[src/rtl/radix_seq_pkg.sv]
// radix_seq_pkg: mode codes, sequencer states and error-bit indices shared by the radix sequencer.
package radix_seq_pkg;
  localparam logic [1:0] MODE_HALF   = 2'd0;
  localparam logic [1:0] MODE_SINGLE = 2'd1;
  localparam logic [1:0] MODE_DOUBLE = 2'd2;
  localparam logic [1:0] MODE_RSVD   = 2'd3;
  typedef enum logic [1:0] {ST_FLUSH, ST_RUN, ST_DRAIN, ST_SWITCH} state_e;
  localparam int ERR_MODE  = 0;
  localparam int ERR_UFLOW = 1;
endpackage

[src/rtl/radix_seq_inflight_cnt.sv]
// radix_seq_inflight_cnt: saturating up/down count of accepted-but-unreturned beats.
module radix_seq_inflight_cnt #(
  parameter int MAX = 32,
  parameter int W   = $clog2(MAX + 1)
) (
  input  logic clk,
  input  logic rstn,
  input  logic inc,
  input  logic dec,
  output logic full,
  output logic empty,
  output logic underflow
);
  logic [W-1:0] cnt_q, cnt_d;
  assign full      = cnt_q == W'(MAX);
  assign empty     = cnt_q == '0;
  assign underflow = dec & ~inc & empty;
  always_comb cnt_d = (inc & ~dec & ~full) ? cnt_q + W'(1) :
                      (dec & ~inc & ~empty) ? cnt_q - W'(1) : cnt_q;
  always_ff @(posedge clk or negedge rstn)
    if (!rstn) cnt_q <= '0;
    else       cnt_q <= cnt_d;
endmodule

[src/rtl/radix_mode_sequencer.sv]
// radix_mode_sequencer: owns converter Ctrl_sig, gates input beats and merges result streams.
// Optional per-mode result counters are built when RADIX_SEQ_STATS_EN is defined.
module radix_mode_sequencer
  import radix_seq_pkg::*;
#(
  parameter int         MAX_INFLIGHT = 32,
  parameter logic [1:0] DEF_MODE     = MODE_DOUBLE,
  parameter int         FLUSH_CYCLES = 64
) (
  input  logic         clk,
  input  logic         rstn,
  input  logic         cfg_mode_valid,
  output logic         cfg_mode_ready,
  input  logic [1:0]   cfg_mode,
  input  logic         s_valid,
  output logic         s_ready,
  input  logic [255:0] s_data,
  output logic [1:0]   conv_ctrl_sig,
  output logic         conv_in_valid,
  input  logic         conv_in_ready,
  output logic [255:0] conv_in_data,
  input  logic         dbl_valid,
  input  logic         sgl_valid,
  input  logic         hlf_valid,
  output logic         dbl_ready,
  output logic         sgl_ready,
  output logic         hlf_ready,
  input  logic [63:0]  dbl_data,
  input  logic [31:0]  sgl_data,
  input  logic [15:0]  hlf_data,
  output logic         m_valid,
  input  logic         m_ready,
  output logic [63:0]  m_data,
  output logic [1:0]   err_flags,
  output logic [31:0]  stat_cnt_dbl,
  output logic [31:0]  stat_cnt_sgl,
  output logic [31:0]  stat_cnt_hlf
);
  localparam int FT_W = $clog2(FLUSH_CYCLES + 1);
  state_e state_q, state_d;
  logic [1:0] ctrl_q, ctrl_d, pend_q, pend_d, err_q, err_d;
  logic [FT_W-1:0] flush_q, flush_d;
  logic run, live, sel_valid, sel_ready, inc, dec, full, empty, uflow;
  assign run            = state_q == ST_RUN;
  assign live           = run || state_q == ST_DRAIN;
  assign cfg_mode_ready = run;
  assign conv_in_valid  = run & s_valid & ~full;
  assign s_ready        = run & conv_in_ready & ~full;
  assign conv_in_data   = s_data;
  assign conv_ctrl_sig  = ctrl_q;
  assign err_flags      = err_q;
  assign sel_valid = ctrl_q == MODE_DOUBLE ? dbl_valid : ctrl_q == MODE_SINGLE ? sgl_valid : hlf_valid;
  assign m_data    = ctrl_q == MODE_DOUBLE ? dbl_data : ctrl_q == MODE_SINGLE ? {32'b0, sgl_data} : {48'b0, hlf_data};
  assign m_valid   = live & sel_valid;
  // FLUSH sinks stale converter output; SWITCH holds everything so ctrl can change cleanly.
  assign sel_ready = live ? m_ready : state_q == ST_FLUSH;
  assign dbl_ready = sel_ready & (ctrl_q == MODE_DOUBLE);
  assign sgl_ready = sel_ready & (ctrl_q == MODE_SINGLE);
  assign hlf_ready = sel_ready & (ctrl_q != MODE_DOUBLE) & (ctrl_q != MODE_SINGLE);
  assign inc = conv_in_valid & conv_in_ready;
  assign dec = m_valid & m_ready;
  radix_seq_inflight_cnt #(.MAX(MAX_INFLIGHT)) u_cnt (
    .clk(clk), .rstn(rstn), .inc(inc), .dec(dec),
    .full(full), .empty(empty), .underflow(uflow)
  );
  always_comb begin
    state_d = state_q;
    ctrl_d  = ctrl_q;
    pend_d  = pend_q;
    flush_d = flush_q;
    err_d   = err_q;
    err_d[ERR_UFLOW] = err_q[ERR_UFLOW] | uflow;
    case (state_q)
      ST_FLUSH: begin
        flush_d = flush_q + FT_W'(1);
        state_d = flush_q == FT_W'(FLUSH_CYCLES - 1) ? ST_RUN : ST_FLUSH;
      end
      ST_RUN:
        if (cfg_mode_valid) begin
          if (cfg_mode == MODE_RSVD) err_d[ERR_MODE] = 1'b1;
          else if (cfg_mode != ctrl_q) begin
            pend_d  = cfg_mode;
            state_d = ST_DRAIN;
          end
        end
      ST_DRAIN: state_d = empty ? ST_SWITCH : ST_DRAIN;
      ST_SWITCH: begin
        ctrl_d  = pend_q;
        state_d = ST_RUN;
      end
    endcase
  end
  always_ff @(posedge clk or negedge rstn)
    if (!rstn) begin
      state_q <= ST_FLUSH;
      ctrl_q  <= DEF_MODE;
      pend_q  <= DEF_MODE;
      flush_q <= '0;
      err_q   <= '0;
    end else begin
      state_q <= state_d;
      ctrl_q  <= ctrl_d;
      pend_q  <= pend_d;
      flush_q <= flush_d;
      err_q   <= err_d;
    end
`ifdef RADIX_SEQ_STATS_EN
  logic [31:0] dbl_q, sgl_q, hlf_q;
  always_ff @(posedge clk or negedge rstn)
    if (!rstn) begin
      dbl_q <= '0;
      sgl_q <= '0;
      hlf_q <= '0;
    end else if (dec) begin
      if (ctrl_q == MODE_DOUBLE) dbl_q <= dbl_q + 32'd1;
      else if (ctrl_q == MODE_SINGLE) sgl_q <= sgl_q + 32'd1;
      else hlf_q <= hlf_q + 32'd1;
    end
  assign stat_cnt_dbl = dbl_q;
  assign stat_cnt_sgl = sgl_q;
  assign stat_cnt_hlf = hlf_q;
`else
  assign stat_cnt_dbl = '0;
  assign stat_cnt_sgl = '0;
  assign stat_cnt_hlf = '0;
`endif
endmodule

[config.mk]
export PLATFORM = ihp-sg13g2
export DESIGN_NAME = radix_mode_sequencer
export DESIGN_NICKNAME = d
export VERILOG_FILES = /design/src/rtl/radix_seq_pkg.sv /design/src/rtl/radix_seq_inflight_cnt.sv /design/src/rtl/radix_mode_sequencer.sv
export SDC_FILE = /design/constraint.sdc
export NUM_CORES = 1
export LEC_CHECK = 0
export ABC_CLOCK_PERIOD_IN_PS = 1160
export BUFFER_PORTS_ARGS = -buffer_cell sg13g2_buf_2
export CAP_MARGIN = 20
export CELL_PAD_IN_SITES_DETAIL_PLACEMENT = 1
export CELL_PAD_IN_SITES_GLOBAL_PLACEMENT = 1
export CORE_AREA = 25 25 251 254
export DETAILED_ROUTE_END_ITERATION = 8
export DIE_AREA = 0 0 276 279
export PLACE_DENSITY_LB_ADDON = 0.12
export SLEW_MARGIN = 20
export SYNTH_ARGS = -nofsm -noshare
export SYNTH_HDL_FRONTEND = slang
export SYNTH_SLANG_ARGS = --single-unit
[constraint.sdc]
create_clock -name clk -period 1.16 [get_ports clk]
set_input_delay 0.058 -clock clk [delete_from_list [all_inputs] [get_ports clk]]
set_output_delay 0.058 -clock clk [all_outputs]
set_load 0.1 [all_outputs]
[ihp-sg13g2_excerpts/config.mk]
# Some lines of ihp-sg13g2/config.mk
# A value set with ?= is a default, which the design's own settings replace.
export DONT_USE_CELLS += \
sg13g2_lgcp_1 \
sg13g2_sighold \
sg13g2_slgcp_1 \
sg13g2_dfrbp_2
export MIN_ROUTING_LAYER    ?= Metal2
export MAX_ROUTING_LAYER    ?= Metal5
[ihp-sg13g2_excerpts/tech.lef]
# Some lines of ihp-sg13g2/lef/sg13g2_tech.lef
LAYER Metal1
  TYPE ROUTING ;
  DIRECTION HORIZONTAL ;
  PITCH 0.42 ;
  WIDTH 0.16 ;
END Metal1
LAYER Metal2
  TYPE ROUTING ;
  DIRECTION VERTICAL ;
  PITCH 0.48 ;
  WIDTH 0.20 ;
END Metal2
LAYER Metal3
  TYPE ROUTING ;
  DIRECTION HORIZONTAL ;
  PITCH 0.42 ;
  WIDTH 0.20 ;
END Metal3
LAYER Metal4
  TYPE ROUTING ;
  DIRECTION VERTICAL ;
  PITCH 0.48 ;
  WIDTH 0.20 ;
END Metal4
LAYER Metal5
  TYPE ROUTING ;
  DIRECTION HORIZONTAL ;
  PITCH 0.42 ;
  WIDTH 0.20 ;
END Metal5
# Some lines of ihp-sg13g2/lef/sg13g2_stdcell.lef
SITE CoreSite
  CLASS CORE ;
  SIZE 0.48 BY 3.78 ;
END CoreSite
[ihp-sg13g2_excerpts/setRC.tcl]
# Some lines of ihp-sg13g2/setRC.tcl
# Resistance in kohm and capacitance in pF, per um of wire. Final timing uses extracted values instead.
set_layer_rc -layer Metal2 -resistance 2.53519E-03 -capacitance 1.69121E-04
set_layer_rc -layer Metal3 -resistance 1.54329E-03 -capacitance 1.82832E-04
set_layer_rc -layer Metal4 -resistance 6.31424E-04 -capacitance 1.66454E-04
set_layer_rc -layer Metal5 -resistance 6.84051E-04 -capacitance 8.57431E-05
set_wire_rc -signal -resistance 2.07259E-03 -capacitance 1.73072E-04
set_wire_rc -clock -resistance 2.48603E-03 -capacitance 1.44812E-04
[ihp-sg13g2_excerpts/cells.lib]
/* Parts of the Liberty data used for synthesis and timing (excerpt, values as in the source). It
   holds, for a selection of cell families, the type with the most total area after synthesis (run
   1). It also covers part of the worst setup path after layout (run 1). Delay tables are given for
   some arcs of that path. Where several tables fit an arc's edges, the slowest sets its delay;
   tables that set no delay on this path are left out. The other tables are samples, cut to their
   first index points. Everything else is left out. */
/* ihp-sg13g2/lib/sg13g2_stdcell_typ_1p20V_25C.lib */
library (sg13g2_stdcell_typ_1p20V_25C) {
  delay_model : table_lookup;
  capacitive_load_unit (1,pf);
  leakage_power_unit : "1pW";
  time_unit : "1ns";
  voltage_unit : "1V";
  nom_temperature : 25;
  nom_voltage : 1.2;
  operating_conditions (sg13g2_stdcell_typ_1p20V_25C) {
    process : 1;
    temperature : 25;
    voltage : 1.2;
  }
  power_lut_template (POWER_7x7ds1) {
    variable_1 : input_transition_time;
    variable_2 : total_output_net_capacitance;
  }
  lu_table_template (TIMING_DELAY_7x7ds1) {
    variable_1 : input_net_transition;
    variable_2 : total_output_net_capacitance;
  }
  cell (sg13g2_a22oi_1) {
    area : 10.8486;
    pin (Y) {
      direction : "output";
      function : "!((A1*A2)+(B1*B2))";
      timing () {
        related_pin : "B2";
        timing_sense : negative_unate;
        timing_type : combinational;
        when : "(A1 * !A2)";
        cell_rise (TIMING_DELAY_7x7ds1) {
          index_1 ("0.0186, 0.0966, 0.174, 0.3294, 0.6408, 1.263, 2.5074");
          index_2 ("0.001, 0.0234, 0.039, 0.0648, 0.108, 0.18, 0.3");
          values ( \
            "0.0488768, 0.181292, 0.271338, 0.41983, 0.66821, 1.08206, 1.77091", \
            "0.0767183, 0.216653, 0.307048, 0.455959, 0.704842, 1.11851, 1.80894", \
            "0.0944001, 0.250369, 0.341671, 0.49049, 0.739276, 1.15394, 1.84245", \
            "0.118289, 0.310258, 0.410019, 0.563008, 0.81227, 1.22599, 1.91567", \
            "0.150558, 0.4019, 0.523683, 0.69707, 0.958837, 1.37604, 2.06512", \
            "0.191179, 0.527392, 0.684325, 0.902302, 1.20882, 1.66016, 2.35871", \
            "0.240286, 0.68933, 0.902984, 1.18863, 1.58235, 2.12844, 2.91052" \
          );
        }
      }
    }
    pin (A1) {
      direction : "input";
      capacitance : 0.00310361;
    }
    pin (A2) {
      direction : "input";
      capacitance : 0.00309569;
    }
    pin (B1) {
      direction : "input";
      capacitance : 0.00303787;
    }
    pin (B2) {
      direction : "input";
      capacitance : 0.00301539;
    }
  }
  cell (sg13g2_and2_1) {
    area : 9.072;
    cell_leakage_power : 137.61;
    pin (X) {
      direction : "output";
      function : "(A*B)";
    }
    pin (A) {
      direction : "input";
      capacitance : 0.00254256;
    }
    pin (B) {
      direction : "input";
      capacitance : 0.00253612;
    }
  }
  cell (sg13g2_buf_1) {
    area : 7.2576;
    cell_leakage_power : 110.317;
    pin (X) {
      direction : "output";
      function : "A";
      internal_power () {
        related_pin : "A";
        rise_power (POWER_7x7ds1) {
          index_1 ("0.0186, 0.0966");
          index_2 ("0.001, 0.0234");
          values ( \
            "0.00571442, 0.00612442", \
            "0.00544305, 0.00577911" \
          );
        }
      }
    }
    pin (A) {
      direction : "input";
      capacitance : 0.00226339;
    }
  }
  cell (sg13g2_dfrbpq_1) {
    area : 48.9888;
    cell_leakage_power : 510.516;
    pin (Q) {
      direction : "output";
      function : "IQ";
    }
    pin (CLK) {
      direction : "input";
      capacitance : 0.00276968;
    }
    pin (D) {
      direction : "input";
      capacitance : 0.00141962;
    }
    pin (RESET_B) {
      direction : "input";
      capacitance : 0.00508666;
    }
    ff (IQ,IQN) {
      clear : "RESET_B'";
      clocked_on : "CLK";
      next_state : "D";
    }
  }
  cell (sg13g2_mux2_1) {
    area : 18.144;
    cell_leakage_power : 246.339;
    pin (X) {
      direction : "output";
      function : "(!S*A0)+(S*A1)";
    }
    pin (A0) {
      direction : "input";
      capacitance : 0.00278055;
    }
    pin (A1) {
      direction : "input";
      capacitance : 0.00288461;
    }
    pin (S) {
      direction : "input";
      capacitance : 0.00505031;
    }
  }
  cell (sg13g2_mux2_2) {
    area : 19.9584;
    pin (X) {
      direction : "output";
      function : "(!S*A0)+(S*A1)";
      timing () {
        related_pin : "S";
        timing_sense : negative_unate;
        timing_type : combinational;
        when : "(A0 * !A1)";
        cell_fall (TIMING_DELAY_7x7ds1) {
          index_1 ("0.0186, 0.0966, 0.174, 0.3294, 0.6408, 1.263, 2.5074");
          index_2 ("0.001, 0.0468, 0.078, 0.1296, 0.216, 0.36, 0.6");
          values ( \
            "0.15996, 0.238554, 0.27659, 0.335951, 0.43254, 0.592519, 0.858846", \
            "0.193317, 0.272163, 0.310003, 0.369416, 0.466192, 0.626262, 0.892759", \
            "0.214624, 0.293276, 0.331283, 0.390525, 0.48729, 0.647503, 0.913652", \
            "0.245266, 0.323874, 0.36169, 0.42102, 0.517797, 0.677954, 0.944068", \
            "0.28999, 0.36845, 0.406695, 0.465923, 0.56268, 0.722743, 0.98889", \
            "0.352524, 0.431608, 0.469421, 0.528779, 0.62552, 0.785975, 1.05203", \
            "0.437078, 0.517357, 0.555379, 0.61486, 0.71183, 0.872073, 1.13843" \
          );
        }
      }
    }
    pin (A0) {
      direction : "input";
      capacitance : 0.00277208;
    }
    pin (A1) {
      direction : "input";
      capacitance : 0.00287527;
    }
    pin (S) {
      direction : "input";
      capacitance : 0.00504218;
    }
  }
  cell (sg13g2_xnor2_1) {
    area : 14.5152;
    pin (Y) {
      direction : "output";
      function : "!(A^B)";
      timing () {
        related_pin : "B";
        timing_sense : positive_unate;
        timing_type : combinational;
        when : "A";
        cell_rise (TIMING_DELAY_7x7ds1) {
          index_1 ("0.0186, 0.0966, 0.174, 0.3294, 0.6408, 1.263, 2.5074");
          index_2 ("0.001, 0.0234, 0.039, 0.0648, 0.108, 0.18, 0.3");
          values ( \
            "0.0680719, 0.134896, 0.177704, 0.248856, 0.36832, 0.567506, 0.899342", \
            "0.100331, 0.168662, 0.211868, 0.283028, 0.402285, 0.601294, 0.933372", \
            "0.121679, 0.190904, 0.234317, 0.305513, 0.424818, 0.623668, 0.955764", \
            "0.151833, 0.223555, 0.266759, 0.337825, 0.457747, 0.656362, 0.988317", \
            "0.193827, 0.272249, 0.315637, 0.386263, 0.505466, 0.704191, 1.03646", \
            "0.248798, 0.339586, 0.384086, 0.45566, 0.573466, 0.77121, 1.1025", \
            "0.320612, 0.432492, 0.480335, 0.552726, 0.672576, 0.87284, 1.20327" \
          );
        }
      }
    }
    pin (A) {
      direction : "input";
      capacitance : 0.00562179;
    }
    pin (B) {
      direction : "input";
      capacitance : 0.00508831;
    }
  }
}
**Use of the excerpt's cells after synthesis (run 1)**

Cells by type:

| cell type | count | total area (um2) |
|---|---|---|
| buf_1 | 367 | 2663.5 |
| dfrbpq_1 | 21 | 1028.8 |
| mux2_1 | 22 | 399.2 |
| and2_1 | 37 | 335.7 |
| a22oi_1 | 20 | 217.0 |
| xnor2_1 | 9 | 130.6 |
| mux2_2 | 1 | 20.0 |
| types not in the excerpt (24) | 156 | 1355.4 |
| total | 633 | 6150.1 |

**Worst setup path after layout (run 1), arc by arc**

Extracted parasitics: loads include the wires, and delays are computed at the effective capacitance, not at the whole load.

- Path type: register -> register
- Launch clock arrival: 0.1431 ns

Arcs:

| cell type | pins | edges | input wire delay (ns) | input transition (ns) | load (pF) | arc delay (ns) | arrival at the output (ns) |
|---|---|---|---|---|---|---|---|
| dfrbpq_2 | CLK->Q | rise->rise | 0.0000 | 0.0283 | 0.0220 | 0.2049 | 0.3481 |
| mux2_2 | S->X | rise->fall | 0.0001 | 0.0565 | 0.0088 | 0.1896 | 0.5377 |
| a22oi_1 | B2->Y | fall->rise | 0.0001 | 0.0442 | 0.0094 | 0.1087 | 0.6465 |
| buf_8 | A->X | rise->rise | 0.0001 | 0.1150 | 0.0274 | 0.1099 | 0.7565 |
| a221oi_1 | C1->Y | rise->fall | 0.0006 | 0.0308 | 0.0036 | 0.0354 | 0.7925 |
| buf_2 | A->X | fall->fall | 0.0000 | 0.0786 | 0.0205 | 0.1153 | 0.9079 |
| a22oi_1 | B2->Y | fall->rise | 0.0002 | 0.0444 | 0.0065 | 0.0910 | 0.9991 |
| xnor2_1 | B->Y | rise->rise | 0.0000 | 0.0942 | 0.0035 | 0.1069 | 1.1061 |

- Arrival: 1.1061 ns
- Data required time: 1.1778 ns
- Setup slack: 0.0717 ns

==> flow_metrics.env, run 1 <==
export IMPL_status="finished, final reports clean"
export IMPL_antenna_found_initial=0
export IMPL_ios=806
export IMPL_clk_pin_slew_worst_paths_ps=30
export IMPL_setup_violations_final=0
export IMPL_synth_comb_area_leader="buffers and inverters"
export IMPL_power_density_mw_per_mm2=1130
export IMPL_root_buffer="buf_8"
export IMPL_synth_seq_area_share=0.1673
export IMPL_diodes=0
export IMPL_grt_overflow_total=0
export IMPL_clock_sinks=21
export IMPL_grt_setup_unrepaired="yes"
export IMPL_endpoint_kind="register"
export IMPL_grt_pass1_wl_mm=38.13
export IMPL_drt_initial_drc_count=149
export IMPL_synth_seq_cells=21
export IMPL_syn_area_mm2=0.006151
export IMPL_dr_total_vias=3334
export IMPL_cpMaxStageDelayCell="dfrbpq_2"
export IMPL_final_nets=1003
export IMPL_wl_metal3_mm=13.80
export IMPL_synthCells=633
export IMPL_hold_path_class="input port to asynchronous set/reset pin"
export IMPL_cp_start_kind="register"
export IMPL_path_common_cell="a22oi_1"
export IMPL_pre_cts_slack_ps=-67.48
export IMPL_cp_max_fo=5
export IMPL_fin_crit_ps=1088
export IMPL_cts_tree="done"
export IMPL_drc=0
export IMPL_clkPwrFrac=0.049
export IMPL_die_area_mm2=0.07700
export IMPL_fin_crit_sh=0.9382
export IMPL_dr_max_layer_used="Metal5"
export IMPL_setup_tns_ps=0
export IMPL_required_ps=1180
export IMPL_synth_area_per_cell_um2=9.717
export IMPL_synth_xor_area_frac=0.02832
export IMPL_vdd_drop_max_mv=7.108
export IMPL_clock_latency_ps=150
export IMPL_die_width_um=276
export IMPL_cts_buffers_inserted=5
export IMPL_slew_viol_final=0
export IMPL_finalHoldViolCount=0
export IMPL_yosysWarnings=1
export IMPL_mostFrequentLayoutCells="buf_2 (138), tielo (96), buf_16 (73), buf_1 (26), mux2_1 (22)"
export IMPL_h_tree_depth=2
export IMPL_grt_pass1_vias=3877
export IMPL_yosys_cell_types_count=31
export IMPL_arrival_ps=1110
export IMPL_swShare=0.4839
export IMPL_fanout_violations=0
export IMPL_dp_cells=608
export IMPL_worstMarginPinSlew_ps=250.7
export IMPL_drtAntennaViolNets=0
export IMPL_fmax_mhz=918.9
export IMPL_taps=0
export IMPL_firstDrtPassIters=4
export IMPL_p_leak_nw=2654
export IMPL_avgViaCountPerCell=5.334
export IMPL_p_sw_mw=5.286
export IMPL_place_hpwl_mm=26.70
export IMPL_start_util=0.1205
export IMPL_grt_usage=0.04706
export IMPL_placed_area_mm2=0.008999
export IMPL_internal_power_mw=5.635
export IMPL_yosys_area_share_simple=0.1717
export IMPL_synth_compound_area_frac=0.1025
export IMPL_drive_gt1_frac=0.4800
export IMPL_synth_mux_area_frac=0.06815
export IMPL_p_seq_frac=0.148
export IMPL_grt_start_max_net_pins=9
export IMPL_portBuffers=197
export IMPL_syn_to_final_growth_pct=57.17
export IMPL_nFillCells=3853
export IMPL_drt_wirelength_per_cell_um=47.44
export IMPL_instances_no_fill=625
export IMPL_crit_type="register to register"
export IMPL_combPwrFrac=0.803
export IMPL_wirelength_metal2_mm=14.13
export IMPL_drv_cap=0
export IMPL_gp_congestion=0.5616
export IMPL_routed_wl_mm=29.65
export IMPL_die_h_um=279
export IMPL_layout_setup_ws_ps=71.74
export IMPL_cts_buffer_depth=2
export IMPL_layout_commonest_cell="buf_2"
export IMPL_fp_row_count=60
export IMPL_critPathMaxStageDelay_ps=200
export IMPL_clock_skew_ps=3.801
export IMPL_fin_area_mm2=0.009667
export IMPL_worstPathCellList="mux2_2, a22oi_1, buf_8, a221oi_1, buf_2, a22oi_1, xnor2_1"
export IMPL_core_area_mm2=0.05106
export IMPL_wl_metal4_mm=1.719
export IMPL_relSlewSlack=0.9000
-- worst max-delay path, delay by kind of cell, from the launching register on --
kind                   cells  cell delay [ps]
AO/OA/AOI/OAI              3              240
flip-flops                 1              200
XOR/XNOR                   1              110
multiplexers               1              190
buffers and inverters      2              230
-- metrics by stage --
step / hold WS [ps] / power, mW / util
2_1_floorplan: 155.0 / 7.814 / -
3_3_place_gp: 116.4 / 10.00 / 0.1763
3_5_place_dp: 116.4 / 10.03 / 0.1763
4_1_cts: 115.0 / 10.78 / 0.1833
5_1_grt: 116.6 / 11.41 / 0.1893
6_report: 114.3 / 10.92 / 0.1893
-- cells in the mapped netlist --
library cell | n | share of area
nand4_1 | 2 | 0.0035
and4_1 | 3 | 0.0071
xor2_1 | 3 | 0.0071
dfrbpq_1 | 21 | 0.17
a22oi_1 | 20 | 0.035
a221oi_1 | 2 | 0.0047
mux2_1 | 22 | 0.065
nand3_1 | 4 | 0.0059
buf_1 | 367 | 0.43
o21ai_1 | 19 | 0.028
a21oi_1 | 22 | 0.032
nand3b_1 | 1 | 0.0021
or4_1 | 1 | 0.0024
xnor2_1 | 9 | 0.021
or2_1 | 1 | 0.0015
tielo | 1 | 0.0012
nor2_1 | 25 | 0.030
buf_8 | 1 | 0.0038
inv_1 | 24 | 0.021
inv_2 | 1 | 0.0012
nand2_1 | 9 | 0.011
a21o_1 | 1 | 0.0021
nand2b_1 | 20 | 0.030
mux2_2 | 1 | 0.0032
nor4_1 | 2 | 0.0035
buf_2 | 1 | 0.0015
nor2b_1 | 5 | 0.0074
and2_1 | 37 | 0.055
or3_1 | 1 | 0.0021
and3_1 | 3 | 0.0062
nor3_1 | 4 | 0.0059
-- power groups by stage --
stage | clock (mW) | sequential [mW] | combinational (mW)
2_1_floorplan | 0 | 1.70 | 6.12
3_3_place_gp | 0 | 1.60 | 8.40
3_5_place_dp | 0 | 1.61 | 8.42
4_1_cts | 0.547 | 1.61 | 8.62
5_1_grt | 0.584 | 1.65 | 9.17
6_report | 0.538 | 1.62 | 8.77
-- per-layer routing --
layer	up-vias	track usage
Metal1	1558	-
Metal4	8	0.01349
Metal5	-	0
Metal2	1620	0.09692
Metal3	148	0.08078
-- worst paths after layout --
path                                endpoint  slack (ps)             start  depth (start not counted)
max reg2reg                   u_cnt.cnt_q[1]          70  conv_ctrl_sig[0]                          7
max in group asynchronous       err_flags[0]         730              rstn                          2
max                           u_cnt.cnt_q[1]          70  conv_ctrl_sig[0]                          7
min in group clk           conv_in_data[103]         120       s_data[103]                          0
min reg2reg                       flush_q[1]         280        flush_q[1]                          1
min                               flush_q[6]         110              rstn                          1
-- timing repair --
item                                    in CTS  in global routing
setup buffers                                2                  7
gates resized for setup                     41                 43
pin swaps                                    5                  8
hold endpoints to repair                     0                  0
endpoints found under the setup margin      68                 43
hold buffers                                 0                  0
-- kinds of logic after synthesis --
family / after synthesis
buf+inv: 394
simple gates: 118
compound gates: 64
other cells: 1
flops: 21
mux: 23
xor+xnor: 12
-- state kept, by name, indices dropped and copies added, names as in the netlist --
name / count
err_flags: 2
state_q: 2
conv_ctrl_sig: 2
u_cnt.cnt_q: 6
flush_q: 7
pend_q: 2
-- layout make-up --
| class | count | area [µm²] | area share |
|---|---|---|---|
| inverter | 25 | 156.0 | 0.01614 |
| timing repair buffer | 258 | 5175 | 0.5353 |
| clock inverter | 3 | 16.33 | 0.001689 |
| sequential | 21 | 1034 | 0.1070 |
| clock buffer | 5 | 117.9 | 0.01220 |
| multi-input combinational | 217 | 2471 | 0.2556 |
| tie | 96 | 696.7 | 0.07207 |
Note: power is estimated with default switching activity, not from simulation.
==> run 2, diff against run 1 <==
- ABC_AREA: not set -> 1
- CORE_AREA: 25 25 251 254 -> 25 25 247 250
- DIE_AREA: 0 0 276 279 -> 0 0 272 275
- SYNTH_HIERARCHICAL: not set -> 1
==> flow_metrics.env, run 2 <==
export IMPL_status="finished with violations"
export IMPL_violations="negative setup slack"
export IMPL_cts_buffer_depth=2
export IMPL_syn_to_final_growth_pct=60.95
export IMPL_syn_area_mm2=0.005980
export IMPL_largest_reg_flops=7
export IMPL_die_h_um=275
export IMPL_relSlewSlack=0.8944
export IMPL_crit_type="register to register"
export IMPL_drive_gt1_frac=0.4746
export IMPL_antenna_found_initial=0
export IMPL_gp_congestion=0.5900
export IMPL_synth_seq_cells=21
export IMPL_cp_max_fo=5
export IMPL_drv_cap=0
export IMPL_grt_pass1_wl_mm=36.27
export IMPL_synth_mux_area_frac=0
export IMPL_synth_top_area_frac=0.4321
export IMPL_portBuffers=197
export IMPL_synth_seq_area_share=0.1720
export IMPL_synthCells=658
export IMPL_drt_wirelength_per_cell_um=41.94
export IMPL_core_area_mm2=0.04935
export IMPL_slew_viol_final=0
export IMPL_grt_overflow_total=0
export IMPL_die_width_um=272
export IMPL_p_leak_nw=2545
export IMPL_mostFrequentLayoutCells="buf_2 (137), tielo (96), buf_16 (73), inv_1 (53), buf_1 (44)"
export IMPL_firstDrtPassIters=4
export IMPL_hold_path_class="input port to primary output"
export IMPL_synth_xor_area_frac=0.02427
export IMPL_fp_row_count=59
export IMPL_synth_common_cells="buf_1 (356), nand2_1 (56), inv_1 (52)"
export IMPL_clock_sinks=21
export IMPL_grt_pass1_vias=3864
export IMPL_worstMarginPinSlew_ps=264.7
export IMPL_drtAntennaViolNets=0
export IMPL_ios=806
export IMPL_min_from="s_data[107]"
export IMPL_required_ps=1190
export IMPL_cp_num_buf_inv=4
export IMPL_vdd_drop_max_mv=10.71
export IMPL_clock_latency_ps=140
export IMPL_power_mw=14.19
export IMPL_synth_most_common_cell="buf_1"
export IMPL_instances_no_fill=670
export IMPL_dr_total_vias=3336
export IMPL_drc=0
export IMPL_cpMaxStageDelayCell="dfrbpq_2"
export IMPL_yosysTopAreaCell="buf_1"
export IMPL_fanout_violations=0
export IMPL_root_buffer="buf_8"
export IMPL_top_register="flush_q"
export IMPL_arrival_ps=1490
export IMPL_h_tree_depth=2
export IMPL_routed_wl_mm=28.10
export IMPL_yosysWarnings=4
export IMPL_worstPathCellList="inv_2, nor2_2, nand3_1, inv_2, nor3_2, and2_1, nor2b_2, nand2_2, buf_1, nand2_2, inv_4, nor2_2, nand3_1, nand2_1, nand2_2, nand2_2, nand2_2, nand2_1"
export IMPL_taps=0
export IMPL_fin_crit_sh=1.258
export IMPL_fin_crit_ps=1459
export IMPL_r2r_start="u_cnt/cnt_q[5]"
export IMPL_fmax_mhz=685.4
export IMPL_ctsHoldBuffers=0
export IMPL_crit_path_start="u_cnt/cnt_q[5]"
export IMPL_start_util=0.1212
export IMPL_drt_initial_drc_count=130
export IMPL_ys_flop_type="dfrbpq_1"
export IMPL_power_density_mw_per_mm2=1474
export IMPL_endpoint_kind="register"
export IMPL_diodes=0
export IMPL_pre_cts_slack_ps=-348.9
export IMPL_layout_commonest_cell="buf_2"
export IMPL_grt_usage=0.04583
export IMPL_die_area_mm2=0.07480
export IMPL_top_regs="flush_q x7, u_cnt/cnt_q x6"
export IMPL_grt_start_max_net_pins=9
export IMPL_nFillCells=3745
export IMPL_grt_setup_unrepaired="yes"
export IMPL_finalHoldViolCount=0
export IMPL_synth_area_leaders="buf_1 (43%), dfrbpq_1 (17%), nand2_1 (6.8%)"
export IMPL_avgViaCountPerCell=4.979
export IMPL_synth_area_per_cell_um2=9.089
export IMPL_critPathMaxStageDelay_ps=180
export IMPL_path_common_cell="nand2_2"
export IMPL_cts_buffers_inserted=5
export IMPL_post_route_util=0.1950
export IMPL_clk_pin_slew_worst_paths_ps=30
export IMPL_cp_top_family="simple AND/OR/NAND/NOR gates"
export IMPL_yosys_cell_types_count=28
export IMPL_layout_setup_ws_ps=-299.0
export IMPL_yosys_area_share_simple=0.2075
export IMPL_place_hpwl_mm=25.47
export IMPL_dp_cells=650
export IMPL_cp_start_kind="register"
export IMPL_synth_compound_area_frac=0.09760
export IMPL_synth_comb_area_leader="buffers and inverters"
export IMPL_cts_tree="done"
export IMPL_setup_violations_final=6
export IMPL_clock_skew_ps=2.995
export IMPL_whs_ps=116.1
export IMPL_final_nets=1048
[run 2: final cells by class]
class                           instances  area (µm²)  area share
Timing Repair Buffer                  270        5206      0.5408
Clock buffer                            5       117.9     0.01225
Multi-Input combinational cell        218        2206      0.2292
Inverter                               57       344.7     0.03582
Sequential cell                        21        1038      0.1078
Tie cell                               96       696.7     0.07238
Clock inverter                          3       16.33    0.001697
[run 2: final timing paths]
kind	end	slack (ps)	cells past startpoint
setup reg to reg	u_cnt/cnt_q[5]	-300	18
hold / removal	conv_in_data[107]	120	0
setup / recovery	u_cnt/cnt_q[5]	-300	18
hold reg to reg	flush_q[3]	280	1
max in group asynchronous	pend_q[0]	670	2
min in group asynchronous	state_q[0]	170	1
[run 2: metrics by stage]
stage | area, µm² | setup TNS, ps
CTS | 9402 | -2487
global route | 9625 | -3447
detailed placement | 8889 | -3346
global placement | 8889 | -2978
finish | 9625 | -1348
floorplan | 6826 | -14680
[run 2: power by group]
group	switching, mW	internal (mW)
registers	0.135	1.46
logic	6.82	5.23
clock network	0.207	0.326
total	7.16	7.02
[run 2: routing by layer]
metal | up-vias | routed length, µm | GRT usage
Metal5 | - | 0 | 0
Metal4 | 0 | 1173 | 0.009398
Metal3 | 140 | 13800 | 0.08175
Metal2 | 1584 | 13130 | 0.09381
Metal1 | 1612 | - | -
[run 2: kinds of logic after synthesis]
| family | after synthesis |
|---|---|
| simple gates | 147 |
| compound gates | 61 |
| buf+inv | 418 |
| xor+xnor | 10 |
| flops | 21 |
| other cells | 1 |
[run 2: worst register-to-register path: stages, from the launching register on]
cell	delay [ps]
dfrbpq_2	180
inv_2	30
nor2_2	30
nand3_1	50
inv_2	40
nor3_2	100
and2_1	120
nor2b_2	130
nand2_2	100
buf_1	100
nand2_2	40
inv_4	30
nor2_2	50
nand3_1	110
nand2_1	60
nand2_2	60
nand2_2	40
nand2_2	40
nand2_1	30
[run 2: timing repair]
item / CTS / global route
endpoints found under the hold margin: 0 / 0
gates resized for setup: 47 / 40
setup endpoints to repair: 40 / 72
pin swaps: 16 / 25
setup buffers: 20 / 20
